==> config.mk <==
export PLATFORM = ihp-sg13g2
export DESIGN_NAME = i2cmb_wb_arbiter
export DESIGN_NICKNAME = d
export VERILOG_FILES = /design/src/rtl/i2cmb_wb_arbiter.sv
export SDC_FILE = /design/constraint.sdc
export NUM_CORES = 1
export LEC_CHECK = 0
export ABC_AREA = 1
export BUFFER_PORTS_ARGS = -buffer_cell sg13g2_buf_2
export CORE_MARGIN = 24
export CORE_UTILIZATION = 44
export DETAILED_ROUTE_END_ITERATION = 6
export GPL_TIMING_DRIVEN = 0
export PLACE_DENSITY = 0.77
export SLEW_MARGIN = 20
export SYNTH_ARGS = -nofsm -noshare
export SYNTH_HDL_FRONTEND = slang
export SYNTH_SLANG_ARGS = --single-unit
==> constraint.sdc <==
create_clock -name clk_i -period 1.2 [get_ports clk_i]
set_input_delay 0 -clock clk_i [delete_from_list [all_inputs] [get_ports clk_i]]
set_output_delay 0 -clock clk_i [all_outputs]
set_load 0.02 [all_outputs]
==> src/rtl/i2cmb_wb_arbiter.sv <==
// Two-master Wishbone arbiter in front of the iicmb_m_wb slave port.
// Round-robin on ties, per-grant transfer limit with a drain cycle when the other master waits.
module i2cmb_wb_arbiter #(
  parameter int ADDR_WIDTH = 2,
  parameter int DATA_WIDTH = 8,
  parameter int MAX_HOLD   = 64
) (
  input  logic                  clk_i,
  input  logic                  rst_i,
  input  logic                  m0_cyc_i,
  input  logic                  m0_stb_i,
  input  logic                  m0_we_i,
  input  logic [ADDR_WIDTH-1:0] m0_adr_i,
  input  logic [DATA_WIDTH-1:0] m0_dat_i,
  output logic [DATA_WIDTH-1:0] m0_dat_o,
  output logic                  m0_ack_o,
  output logic                  m0_irq_o,
  input  logic                  m1_cyc_i,
  input  logic                  m1_stb_i,
  input  logic                  m1_we_i,
  input  logic [ADDR_WIDTH-1:0] m1_adr_i,
  input  logic [DATA_WIDTH-1:0] m1_dat_i,
  output logic [DATA_WIDTH-1:0] m1_dat_o,
  output logic                  m1_ack_o,
  output logic                  m1_irq_o,
  output logic                  s_cyc_o,
  output logic                  s_stb_o,
  output logic                  s_we_o,
  output logic [ADDR_WIDTH-1:0] s_adr_o,
  output logic [DATA_WIDTH-1:0] s_dat_o,
  input  logic [DATA_WIDTH-1:0] s_dat_i,
  input  logic                  s_ack_i,
  input  logic                  s_irq_i,
  output logic [1:0]            gnt_o
);

  localparam int CW = $clog2(MAX_HOLD + 1);
  localparam logic [CW-1:0] HOLD_MAX  = CW'(MAX_HOLD);
  localparam logic [CW-1:0] HOLD_LAST = CW'(MAX_HOLD - 1);

  typedef enum logic [1:0] {IDLE, GNT0, GNT1, DRAIN} state_t;

  state_t        state, state_nxt;
  logic          last_grant, last_grant_nxt;
  logic [CW-1:0] hold_cnt, hold_cnt_nxt;
  logic          sel0, sel1;
  logic          cur_cyc, oth_cyc;

  always_ff @(posedge clk_i) begin
    if (rst_i) begin
      state      <= IDLE;
      last_grant <= 1'b1;
      hold_cnt   <= '0;
    end else begin
      state      <= state_nxt;
      last_grant <= last_grant_nxt;
      hold_cnt   <= hold_cnt_nxt;
    end
  end

  always_comb begin
    state_nxt      = state;
    last_grant_nxt = last_grant;
    hold_cnt_nxt   = hold_cnt;
    cur_cyc        = (state == GNT1) ? m1_cyc_i : m0_cyc_i;
    oth_cyc        = (state == GNT1) ? m0_cyc_i : m1_cyc_i;
    case (state)
      IDLE: begin
        if (m0_cyc_i && (!m1_cyc_i || last_grant)) begin
          state_nxt      = GNT0;
          last_grant_nxt = 1'b0;
          hold_cnt_nxt   = '0;
        end else if (m1_cyc_i) begin
          state_nxt      = GNT1;
          last_grant_nxt = 1'b1;
          hold_cnt_nxt   = '0;
        end
      end
      GNT0, GNT1: begin
        if (!cur_cyc) begin
          state_nxt = IDLE;
        end else if (s_ack_i) begin
          if (hold_cnt != HOLD_MAX) hold_cnt_nxt = hold_cnt + CW'(1);
          // Once the limit is reached, every further ack is a release point if the other master waits.
          if (hold_cnt >= HOLD_LAST && oth_cyc) state_nxt = DRAIN;
        end
      end
      default: state_nxt = IDLE;
    endcase
  end

  // Reset gates the grant combinationally so no ack leaks in the reset cycle.
  assign sel0 = (state == GNT0) && !rst_i;
  assign sel1 = (state == GNT1) && !rst_i;

  always_comb begin
    s_cyc_o  = 1'b0;
    s_stb_o  = 1'b0;
    s_we_o   = 1'b0;
    s_adr_o  = '0;
    s_dat_o  = '0;
    if (sel0) begin
      s_cyc_o = m0_cyc_i;
      s_stb_o = m0_cyc_i & m0_stb_i;
      s_we_o  = m0_we_i;
      s_adr_o = m0_adr_i;
      s_dat_o = m0_dat_i;
    end else if (sel1) begin
      s_cyc_o = m1_cyc_i;
      s_stb_o = m1_cyc_i & m1_stb_i;
      s_we_o  = m1_we_i;
      s_adr_o = m1_adr_i;
      s_dat_o = m1_dat_i;
    end
  end

  assign m0_ack_o = sel0 & s_ack_i;
  assign m1_ack_o = sel1 & s_ack_i;
  assign m0_dat_o = sel0 ? s_dat_i : '0;
  assign m1_dat_o = sel1 ? s_dat_i : '0;
  assign m0_irq_o = s_irq_i;
  assign m1_irq_o = s_irq_i;
  assign gnt_o    = {sel1, sel0};

endmodule

Yosys cells after proc, flatten, opt, wreduce, memory -nomap -nowiden
Cells that the tools add are included.

word-level totals
  bits in registers = 10
  bits of input ports = 38
  output and inout port bits = 35
  word-level logic and storage cells = 60

operators by class
  add/subtract/negate cells = 1
  $lt $le $gt $ge = 1
  eq/ne operators = 9
  mux-type cells = 28
  bitwise operators = 4
  reduce and logical (&&, ||, !) cells = 14

operator list
  kind                   count
  $mux W7                5
  $mux W8                4
  $mux W2                7
  $pmux W7 S2            1
  $mux W1                10
  $ne A3 B3 Y1 const B   3
  $add A7 B1 Y7 const B  1
  $ge A7 B6 Y1 const B   1
  $ne A7 B7 Y1 const B   1
  $ne A2 B2 Y1 const B   3
  $reduce_and A5 Y1      1
  $and A1 B1 Y1          4
  $logic_and A1 B1 Y1    4
  $pmux W2 S2            1
  $reduce_bool A2 Y1     2
  $reduce_and A3 Y1      1
  $eq A2 B1 Y1 const B   1
  $eq A2 B2 Y1 const B   1
  $logic_not A1 Y1       2
  $logic_not A2 Y1       1
  $reduce_and A2 Y1      1
  $reduce_or A2 Y1       1
  $logic_or A1 B1 Y1     1

Longest topological paths before layout
Gate-level depths: netlist of run 1.

  depth after elaboration = 7
  depth in mapped cells = 9
  gate-level depth less buffers = 9

Least setup slack after synthesis of run 1
OpenSTA, ideal clock, no wires.

  kind = reg-to-reg
  from = register state[0]
  to = register hold_cnt[6]
  setup time = 0.122 ns
  data arrival time = 0.745 ns
  data required time = 1.078 ns
  setup slack = 0.333 ns
  cell stages (with the launch flop) = 7
  buffers on the path = 0
  period minus slack after synthesis = 0.867 ns
  cells stage by stage = dfrbpq_1 -> nand3_1 -> a21oi_2 -> nand2_2 -> nand2_2 -> nand2_1 -> a21oi_2

between the ends
  longest elaborated chain between the ends = 4
  elaborated cells on any way between the ends = 12
  those cells by class = eq/ne: 6; mux: 2; reduce/logical: 4

ends and longest elaborated chain
  what                                                                        line    RTL
  start: declaration                                                          43      state_t state, state_nxt;
  start signal: assignment                                                    55      state <= state_nxt;
  $eq A2 B1 Y1 / $eq A2 B2 Y1 (equally long branches)                         67, 65
  $reduce_or A2 Y1 / $mux W1 (equally long branches)                          67, 65
  $ne A2 B2 Y1 (no source line) / $reduce_bool A2 Y1 (equally long branches)  -
  $reduce_and A5 Y1 (no source line)                                          -
  end signal: assignment                                                      57      hold_cnt <= hold_cnt_nxt;
  end: declaration                                                            45      logic [CW-1:0] hold_cnt, hold_cnt_nxt;

Several ways; a longest one is shown, not always the timed one.
A chain may end at the register's enable or synchronous reset.

Worst setup path after layout of run 1
  from = register state[1]
  to = output s_dat_o[1]

between the ends
  longest elaborated chain between the ends = 4
  elaborated cells on any way between the ends = 6
  those cells by class = eq/ne: 2; mux: 2; reduce/logical: 2

ends and longest elaborated chain
  what                 line  RTL
  $eq A2 B2 Y1         94    assign sel1 = (state == GNT1) && !rst_i;
  $logic_and A1 B1 Y1  94
  net sel1             46    logic sel0, sel1;
  $mux W8              108   end else if (sel1) begin
  $mux W8              102   if (sel0) begin
  end: declaration     30    output logic [DATA_WIDTH-1:0] s_dat_o,

The timed path passes the listed nets, and every way through them passes these cells.

==> metrics list, run 1 <==
* Run status: finished, final reports clean
- Before CTS, the worst setup slack after placement is 169 ps.
- The path class of the tightest hold or removal check is in2reg.
* Area Growth Syn to Fin: 44.3%
- Count of antenna diodes in the layout: 0
- Number of remaining DRC errors: 0
- Worst-case hold slack: 17.8 ps
- Of the total power, registers draw 0.407.
- Endpoint class of the critical path: output port
- Overall power of the completed layout: 1.32 mW
* Number of vias after detailed routing: 1,292
* Cells taking the most area after synthesis: dfrbpq_1 (27%), nand2_1 (14%), nor2_1 (11%)
- Setup violations remaining at the end of the flow were counted as 0.
* Count of yosys warnings during synthesis: 1
- Proportion of power drawn by the clock network: 0.092
- Synthesized netlist cell count: 179
- After synthesis, the most frequently instantiated cells are inv_1 (36), nand2_1 (34), nor2_1 (28), o21ai_1 (14), a21oi_1 (12).
* Number of global-route vias before repair: 1,289
* Max Buffers Root-to-Sink: 2
- Counting flops and latches in the post-synthesis netlist gives 10.
* Critical path's largest stage delay: 230 ps
* Arr. time, crit path: 1120 ps
- After clock tree synthesis, the clock-pin slew on the worst setup and hold paths is 60 ps.
- The startpoint identified for the worst register-to-register timing path is state[1].
* Final-report hold violation count: 0
- Clock Skews: 9.74 ps
* Pin count of the biggest net entering global routing: 9
- Worst hold endpoint: state[1]
- Combinational power share: 0.501
- Row Count: 16
- In this run the mean area of a mapped cell was 10.1 sq um.
- After clock tree synthesis, the setup repair step added 0 buffers.
* Number of distinct library cell variants in the gate-level netlist after synthesis: 22
* Most numerous cell in the Yosys netlist: inv_1
- The floorplan step defined a die boundary enclosing 12,600 sq um.
- In this run the count of I/O pins placed on the die edge is 73.
- Global routing finished with a remaining overflow of 0.
* Detail Placement HPWL: 4.73 mm
- Stages on the worst setup path: 9
- Required arrival time at the worst endpoint: 1200 ps
- Of the total power, the share spent switching nets is 0.387.
- Largest delay contributor family on the critical path: buffers and inverters
* Crit path buffers/inverters: 5
- Of the post-synthesis cell area, the dominant cell type holds 0.270.
- Max-slew violations: 0
- The worst pin sits at a relative slew slack of 0.911.
- Max-cap violations in this run came to 0.
- At the end of the flow, the number of nets in the layout was 307.
* Transition time at the pin with the least slew margin: 224 ps
* Clock H-tree levels: 1
* Overall die width: 112 microns
* First-pass DRT Iterations: 4
* Static leakage power: 90.7 nW
* Worst vdd ir: 0.00548 V
- The detail route stage leaves a number of antenna-violating nets equal to 0.
* Most Frequent Cell on Critical Path: nor2_2
- Crit path max fanout: 8
- The worst register-to-register path ends at hold_cnt[4].
* Pwr/cell area: 503 nW/um^2
- The synthesized netlist occupies a cell area of 1810 sq um.
- Number of antenna violations at the first check in global routing: 0
- Across all setup checks in the final design, the least slack found is 78.4 ps.
* Tot GR Track Use: 0.0573
- Switch Pwr: 0.509 mW
- For this configuration, the core starts out at a cell density of 0.470.
- Critical path startpoint category: register
- For the finished layout, the period the worst path requires is 1120 ps.
- The region available for standard cell placement spans 3860 sq um.
- Cell internal power was estimated by the tool at 0.806 mW.
- Final worst-path cycle share: 0.935
* Flop-to-flop setup slack: 240 ps
* Max-fanout violation count: 0
* Most used DFF post-synth: dfrbpq_1
* Sequential cell area fraction in the yosys report: 0.270
* Final Core Density: 0.678
- Critical Path, Cell by Cell: inv_4 -> nor2_2 -> inv_1 -> nor2_2 -> buf_1 -> buf_4 -> nand2_1 -> o21ai_1 -> buf_2
- Detail-routed via count per cell: 4.84
- For this design, the sink count on the clock tree is 10.
* Routed Wire Length: 5.42 mm
- The clock reaches the later pin of the worst-skew pair after 170 ps.
* TritonCTS clock tree: done
- Placer congestion estimate: 0.630
* Setup Crit Path Kind: reg2out
- Counting instances, the worst hold path has a depth of 3.
- Fmax: 0.892 GHz
- First-iteration detailed-routing DRC count: 68
* Logic depth of the worst register-to-register path: 7
- Slowest library cell on the worst path: dfrbpq_2
- Wire length of the first global-routing pass: 7.90 mm
- The synthesized design spends more area on one cell type than any other, namely dfrbpq_1.
* Min-Delay Startpoint: rst_i
- Counting the buffers created by CTS gives 3.
- Proportion of layout cells with a drive suffix above 1: 0.375
* Die Y-Extent: 112 microns
- Tapcells inserted: 0
* IO Port Bufs: 70
- Post-detailed-route wirelength per cell: 20.3 microns
- The tree is rooted in a buf_2.
==> cell usage in the layout (no fill, tap or decap), types with 3 or more instances in the layout <==
cell,count
a21oi_1,12
buf_1,7
buf_2,77
buf_4,3
dfrbpq_1,8
inv_1,36
inv_2,3
nand2_1,34
nand2_2,4
nand3_1,10
nor2_1,27
nor2_2,6
nor3_1,3
o21ai_1,14
tiehi,10
==> cell families after synthesis <==
group,share of synthesized area
simple gates,0.391
buf+inv,0.175
compound gates,0.160
flops,0.270
other cells,0.00400
==> through the flow <==
| step | setup TNS [ps] | std cells | instance area, sq um |
|---|---|---|---|
| after floorplan | 0 | 188 | 1880 |
| after global placement | 0 | 258 | 2510 |
| after detailed placement | 0 | 263 | 2550 |
| after CTS | 0 | 267 | 2600 |
| after global routing | -14.2 | 267 | 2620 |
| final | 0 | 267 | 2620 |
==> tightest hold or removal path, delay by kind of cell <==
kind / cells / cell delay, ps
compound gates: 2 / 100
buf+inv: 1 / 70
==> power by group through the flow <==
stage	clock network (mW)	logic (mW)	registers [mW]
final	0.121	0.659	0.535
after floorplan	0	0.407	0.533
after CTS	0.125	0.645	0.532
after global placement	0	0.629	0.538
after detailed placement	0	0.636	0.537
after global routing	0.138	0.726	0.538
==> worst max path at each step <==
stage                         from     endpoint
after global placement    state[0]  hold_cnt[5]
final                     state[1]   s_dat_o[1]
after global routing      state[1]   s_dat_o[6]
after CTS                 state[1]   s_dat_o[1]
after floorplan           state[0]  hold_cnt[6]
after detailed placement  state[0]       s_we_o
==> routing by layer <==
metal	GRT usage	vias to the layer above	routed length [microns]
Metal3	0.110	18	3010
Metal1	-	708	-
Metal2	0.120	566	2340
Metal5	0	-	0
Metal4	0	0	66
==> sequential cells by signal (all words and copies together) (netlist names) <==
register,cells
hold_cnt,7
state,2
last_grant,1
==> final cells by class <==
type	count	area, sq um
Sequential cell	10	494
Multi-Input combinational cell	118	1000
Buffer	9	78.0
Clock buffer	3	27.2
Inverter	41	240
Fill cell	219	1240
Timing Repair Buffer	76	704
Tie cell	10	72.6
==> what timing repair did <==
item | in CTS | in global routing
endpoints found under the setup margin | 9 | 20
endpoints found under the hold margin | 1 | 0
resized for setup | 3 | 5
hold buffers | 1 | 0
pin swaps | 0 | 1
(Power assumes the default switching activity.)
==> run 2: changes to the inputs <==
ABC_AREA = not set   (was 1)
CORE_AREA = 24 24 87 90   (was not set)
CORE_MARGIN = not set   (was 24)
CORE_UTILIZATION = not set   (was 44)
DIE_AREA = 0 0 111 114   (was not set)
PLACE_DENSITY = 0.73   (was 0.77)
==> run 2 against run 1 <==
  * Synthesized cell count decreased by 31%
  * Flip-flop and latch count unchanged
  * Clock skew decreased by 7.9 ps
  * First-iteration DRC count is 46% lower
  * Register-to-register slack got worse by 190 ps
  * Power is 41% lower
  * Combinational power fell by 72%
  * Fmax decreased by 2.2%
  * Global-route usage up 0.30 points
  * Highest routed layer unchanged
==> metrics list, run 2 <==
* Run status: finished, final reports clean (unchanged)
- The TritonCTS clock tree is done (unchanged).
* Endpoint class of the critical path: register (was output port)
- The most common cell after layout, fill and taps aside was buf_2 (unchanged).
* Max-slew violations: 0 (unchanged)
* Mean area per synthesized cell: 12.5 sq um (was 10.1 sq um)
- The final critical-path share of the clock period is 0.956 (was 0.935).
- Clock H-tree levels: 1 (unchanged)
- The number of register bits inferred by synthesis came to 10 (unchanged).
- Reg clk slew, reported paths: 60 ps (about the same)
* Regs by FF count: hold_cnt: 7 flops, state: 2 flops, last_grant: 1 flops (unchanged)
* Sequential cell area fraction in the yosys report: 0.318 (was 0.270)
- Count of antenna diodes in the layout: 0 (unchanged)
* Logic depth of the worst register-to-register path: 6 (was 7)
- The slew at the pin closest to its max-slew limit was 201 ps (was 224 ps).
- Overall die width: 111 microns (was 112 microns)
* Number of cells on the worst hold path: 3 (unchanged)
- The number of flip-flops in the largest register came to 7 (unchanged).
* Hold-fix buffer count after cts: 0 (was 1)
* Worst-case hold slack: 26.6 ps (was 17.8 ps)
* Tapcells inserted: 0 (unchanged)
- Final-report hold violation count: 0 (unchanged)
- The power density over the cells was 322 nW/um^2 (was 503 nW/um^2).
* Most frequent cells after synthesis: and2_1 (19), inv_1 (19), a22oi_1 (12), dfrbpq_1 (10), buf_1 (9) (was inv_1 (36), nand2_1 (34), nor2_1 (28), o21ai_1 (14), a21oi_1 (12))
- Worst-skew pair later-pin latency: 160 ps (was 170 ps)
* Area Growth Syn to Fin: 55.5% (was 44.3%)
- First-iteration detailed-routing DRC count: 37 (was 68)
- Pin count of the biggest net entering global routing: 9 (unchanged)
* Remaining global-route overflow: 0 (unchanged)
- The core box area came to 3800 sq um (was 3860 sq um).
- The total power is 0.771 mW (was 1.32 mW).
- Critical path startpoint category: register (unchanged)
- The number of detailed-route iterations in the first pass came to 4 (unchanged).
- The relative slew slack is 0.920 (was 0.911).
- Layout net count: 258 (was 307)
* Clock sink count: 10 (unchanged)
- Effective utilization at floorplan: 0.405 (was 0.470)
* Fmax: 0.872 GHz (was 0.892 GHz)
- Number of vias after detailed routing: 1,189 (was 1,292)
* Number of routed nets with antenna violations: 0 (unchanged)
- The share of final-layout standard cells stronger than drive strength 1 is 0.399 (was 0.375).
- The via count of the first global-routing pass is 1,199 (was 1,289).
* Detail Placement HPWL: 4.82 mm (was 4.73 mm)
- Max-fanout violation count: 0 (unchanged)
* Boundary Pins: 73 (unchanged)
- The worst path required time came to 1220 ps (was 1200 ps).
- The most instantiated flip-flop cell in the synthesis netlist is dfrbpq_1 (unchanged).
* Max Buffers Root-to-Sink: 2 (unchanged)
- Count of yosys warnings during synthesis: 1 (unchanged)
- Die area: 12,700 sq um (was 12,600 sq um)
- Number of distinct library cell variants in the gate-level netlist after synthesis: 25 (was 22)
- Setup Crit Path Kind: reg2reg (was reg2out)
* Worst vdd ir: 0.00312 V (was 0.00548 V)
- The remaining design rule violation count came to 0 (unchanged).
- The cell area after synthesis is 1540 sq um (was 1810 sq um).
* Number of antenna violations at the first check in global routing: 0 (unchanged)
- The startpoint of the tightest hold check path is m0_cyc_i (was rst_i).
- Commonest cells after routing, fill and taps aside: buf_2 (81), inv_1 (19), and2_1 (19), buf_1 (14), a22oi_1 (12) (was buf_2 (77), inv_1 (36), nand2_1 (34), nor2_1 (27), o21ai_1 (14)).
- Die Y-Extent: 114 microns (was 112 microns)
- Arr. time, crit path: 1170 ps (was 1120 ps)
- The total wire length after detailed routing came to 5.55 mm (was 5.42 mm).
- The number of port buffers was 71 (was 70).
- Post-detailed-route wirelength per cell: 25.4 microns (was 20.3 microns)
- Reg-to-reg critical path startpoint: state[0] (was state[1])
* Synthesized netlist cell count: 123 (was 179)
- The number of setup violations in the final report came to 0 (unchanged).
* Static leakage power: 102 nW (was 90.7 nW)
- Clock Skews: 1.80 ps (was 9.74 ps)
- Period minus WS final: 1150 ps (was 1120 ps)
- The total global-route track usage is 0.0603 (was 0.0573).
- The origin of the worst setup path was state[0] (was state[1]).
- The total number of placement rows is 16 (unchanged).
- The root cell of the clock tree is buf_2 (unchanged).
- Cell taking the most area after synthesis: dfrbpq_1 (unchanged)
- Worst min-delay path category: in2reg (unchanged)
* Number of max-cap violations: 0 (unchanged)
- The total CTS buffers was 3 (unchanged).
- Area share of the largest cell type after synthesis: 0.318 (was 0.270)
* Detail-routed via count per cell: 5.45 (was 4.84)
- Crit path max fanout: 8 (unchanged)
* Register with the most flip-flops: hold_cnt (unchanged)
* Placer congestion estimate: 0.641 (was 0.630)
- Cells taking the most area after synthesis: dfrbpq_1 (32%), and2_1 (11%), a22oi_1 (8.5%) (was dfrbpq_1 (27%), nand2_1 (14%), nor2_1 (11%)).
- The first-pass GRT wire length came to 8.29 mm (was 7.90 mm).
## run 2: changes by cell type in the layout (fill, tap and decap cells not counted), sizes merged, moves of 9 or more
cell	previous run	this run
buf	87	96
nand2	38	2
a22oi	0	12
a21oi	14	5
inv	41	19
and2	1	19
nor2	33	1
## run 2: worst paths after layout
path	to	slack [ps]
worst max-delay path	hold_cnt[3]	50
worst min-delay path	state[0]	30
worst max register to register	hold_cnt[3]	50
worst min register to register	hold_cnt[6]	340
## run 2: per-stage QoR
step	worst slack (ps)	TNS [ps]	std cells	instance area [sq um]	util
floorplan	224	0	132	1610	-
global placement	129	0	203	2250	0.592
detailed placement	-60.1	-104	209	2290	0.603
CTS	1.78	0	213	2350	0.617
global route	-29.1	-48.8	218	2400	0.630
finish	52.9	0	218	2400	0.630
## run 2: final cells by class
| class | count | area (sq um) |
|---|---|---|
| Fill cell | 205 | 1410 |
| Multi-Input combinational cell | 83 | 875 |
| Timing Repair Buffer | 83 | 740 |
| Tie cell | 10 | 72.6 |
| Sequential cell | 10 | 494 |
| Inverter | 19 | 103 |
| Clock buffer | 3 | 27.2 |
| Buffer | 10 | 83.5 |
## run 2: metal layers
metal	GRT usage	wire length (microns)	up-vias
Metal1	-	-	615
Metal2	0.143	2650	558
Metal3	0.103	2830	16
Metal4	0	66	0
Metal5	0	0	-
## run 2: kinds of logic after synthesis
group,Yosys count,share of synthesized area
other,1,0.00471
buffers and inverters,29,0.119
and+or+nand+nor,51,0.328
AOI/OAI and AO/OA,31,0.219
muxes,1,0.0118
DFF,10,0.318
## run 2: worst max-delay path: stages (launching register included)
cell and delay (ps):
dfrbpq_2 220, nand3b_1 140, a21o_1 150, buf_4 80, buf_2 110, or3_1 160
a221oi_1 140
## run 2: where the power goes
group / total (mW) / switching [mW] / internal (mW)
sequential: 0.463 / 0.00636 / 0.457
clock: 0.121 / 0.0706 / 0.0498
combinational: 0.187 / 0.101 / 0.0862
## run 2: repair_timing
item,in CTS,in global routing
resized for setup,5,5
setup endpoints to repair,26,26
setup buffers,1,5
==> run 3: changes to the inputs <==
RECOVER_POWER = 25   (was not set)
==> run 3 against run 2 <==
  * Final area decreased by 0.45%
  * Power shrank 0.26%
  * Worst setup slack lost 0.55 ps
  * Flip-flop and latch count stayed put
  * Fmax about the same
  * Highest routed layer unchanged
==> metrics list, run 3 (synthesis gave the netlist of run 2 again) <==
- Run status: finished, final reports clean (unchanged)
- Clock Root Buffer: buf_2 (unchanged)
- Number of vias after detailed routing: 1,189 (unchanged)
* CTS Buf Count: 3 (unchanged)
- Max-fanout violation count: 0 (unchanged)
* Sequential cell area: 494 sq um (unchanged)
- Slew Limit Headroom: 0.902 (was 0.920)
- Core Box Area: 3800 sq um (unchanged)
- The total global-route track usage was 0.0603 (unchanged).
* Tapcells inserted: 0 (unchanged)
- Crit path launch: state[0] (unchanged)
- Detail Placement HPWL: 4.82 mm (unchanged)
- The violation count after the first detailed-route iteration was 36 (was 37).
* Period minus WS final: 1150 ps (about the same)
* Fill count: 210 (was 205)
- Hold-fix buffer count after cts: 0 (unchanged)
- Pwr/cell area: 322 nW/um^2 (about the same)
- Global Route Metal4 Usage: 0 (unchanged)
* Number of remaining DRC errors: 0 (unchanged)
- The critical path endpoint category was a register (unchanged).
- The clock transition at the registers of the reported paths is 60 ps (about the same).
- The via count of the first global-routing pass was 1,199 (unchanged).
* Worst min-delay path category: in2reg (unchanged)
* Setup TNS: 0 ps (unchanged)
* Die area: 12,700 sq um (unchanged)
* Wire length of the first global-routing pass: 8.29 mm (unchanged)
* Boundary Pins: 73 (unchanged)
- The share of final-layout standard cells stronger than drive strength 1 is 0.376 (was 0.399).
- Most common library cell in the layout ignoring fill and taps: buf_2 (unchanged)
- Critical path startpoint category: register (unchanged)
- Critical Path, Cell by Cell: nand3b_1 -> a21o_1 -> buf_4 -> buf_2 -> or3_1 -> a221oi_1 (unchanged).
* Arr. time, crit path: 1170 ps (about the same)
- The maximum clock path buffer count was 2 (unchanged).
* Worst-case hold slack: 26.8 ps (was 26.6 ps)
* Count of antenna diodes in the layout: 0 (unchanged)
* Crit path max fanout: 8 (unchanged)
- Placer congestion estimate: 0.641 (unchanged)
- Layout net count: 258 (unchanged)
- The average detailed-routed wire length per instance was 25.4 microns (about the same).
- Slowest library cell on the worst path: dfrbpq_2 (unchanged)
- Clock sink count: 10 (unchanged)
- Effective utilization at floorplan: 0.405 (unchanged)
- The total count of hold-check failures in the final report was 0 (unchanged).
* Critical path's largest stage delay: 220 ps (about the same)
* Metal2 track demand over resource in global routing: 0.143 (unchanged)
- Reg-to-reg critical path startpoint: state[0] (unchanged)
* TritonCTS clock tree: done (unchanged)
- Detail-routed via count per cell: 5.45 (unchanged)
- Number of antenna violations at the first check in global routing: 0 (unchanged)
- The peak supply drop was 0.00303 V (was 0.00312 V).
- The worst setup slack after placement was -60.1 ps (unchanged).
* Flip-flop count of the largest register after layout: 7 (unchanged)
- The clock insertion delay at the later pin of the skew report was 160 ps (about the same).
- Final-report setup violation count: 0 (unchanged)
- Number of routed nets with antenna violations: 0 (unchanged)
* Die Y-Extent: 114 microns (unchanged)
* Transition time at the pin with the least slew margin: 245 ps (was 201 ps)
- Number of max-cap violations: 0 (unchanged)
* Area Growth Syn to Fin: 54.8% (was 55.5%)
- Remaining global-route overflow: 0 (unchanged)
* Row Count: 16 (unchanged)
- Regs by FF count: hold_cnt: 7 flops, state: 2 flops, last_grant: 1 flops (unchanged).
- The total wire length after detailed routing was 5.53 mm (was 5.55 mm).
* Fmax: 0.871 GHz (was 0.872 GHz)
* Overall power of the completed layout: 0.769 mW (was 0.771 mW)
- The worst path required time was 1220 ps (about the same).
* Register with the most flip-flops: hold_cnt (unchanged)
* Area of combinational cells with multiple inputs: 871 sq um (was 875 sq um)
- Final Core Density: 0.627 (was 0.630)
- Max-slew violations: 0 (unchanged)
* Global routing's busiest layer: Metal2 (unchanged)
* Final worst-path cycle share: 0.956 (about the same)
* Commonest cells after routing, fill and taps aside: buf_2 (77), inv_1 (19), and2_1 (19), buf_1 (18), a22oi_1 (12) (was buf_2 (81), inv_1 (19), and2_1 (19), buf_1 (14), a22oi_1 (12))
- The global routing usage on Metal3 was 0.103 (unchanged).
- The number of detailed-route iterations in the first pass was 4 (unchanged).
- The clock tree skew after final layout was 1.90 ps (was 1.80 ps).
- The startpoint of the tightest hold check path was m0_cyc_i (unchanged).
- Clock H-tree levels: 1 (unchanged)
- Static leakage power: 102 nW (about the same)
- IO Port Bufs: 71 (unchanged)
- Setup Crit Path Kind: reg2reg (unchanged)
- Setup ws final: 52.4 ps (was 52.9 ps)
- The largest net degree at the start of global routing was 9 (unchanged).
* Overall die width: 111 microns (unchanged)
[run 3: cell types whose count changed in the layout (fill, tap and decap cells not counted)]
cell,delta
nor2_1,+1
nor2_2,-1
buf_1,+4
buf_2,-4
[run 3: cell type report]
cell class | count | share of cell area
Inverter | 19 | 0.0434
Sequential cell | 10 | 0.207
Timing Repair Buffer | 83 | 0.307
Clock buffer | 3 | 0.0114
Tie cell | 10 | 0.0304
Multi-Input combinational cell | 83 | 0.365
Buffer | 10 | 0.0350
[run 3: worst paths after layout]
kind,to,slack (ps),cells after the start
min,state[0],30,3
min reg2reg,hold_cnt[6],340,2
max,hold_cnt[3],50,6
max reg2reg,hold_cnt[3],50,6
[run 3: power breakdown]
part	switching [mW]	internal, mW
logic	0.101	0.0848
registers	0.00621	0.457
clock network	0.0705	0.0498
[run 3: metrics by stage]
stage                     instances  area, sq um
after global placement          203         2250
after global routing            218         2380
final                           218         2380
after floorplan                 132         1610
after CTS                       213         2350
after detailed placement        209         2290
[run 3: timing repair]
action                     4_1_cts  5_1_grt
gates resized for setup          5        5
setup buffers                    1        5
setup endpoints to repair       26       26
[run 3: layer usage]
layer	wire [microns]	vias up
Metal1	-	615
Metal4	86	0
Metal3	2820	16
Metal2	2620	558
Metal5	0	-
[run 3: worst max-delay path: cells and delay by family (launching register included)]
| kind | cells | cell delay (ps) |
|---|---|---|
| buf+inv | 2 | 190 |
| simple gates | 2 | 300 |
| flops | 1 | 220 |
| compound gates | 2 | 290 |
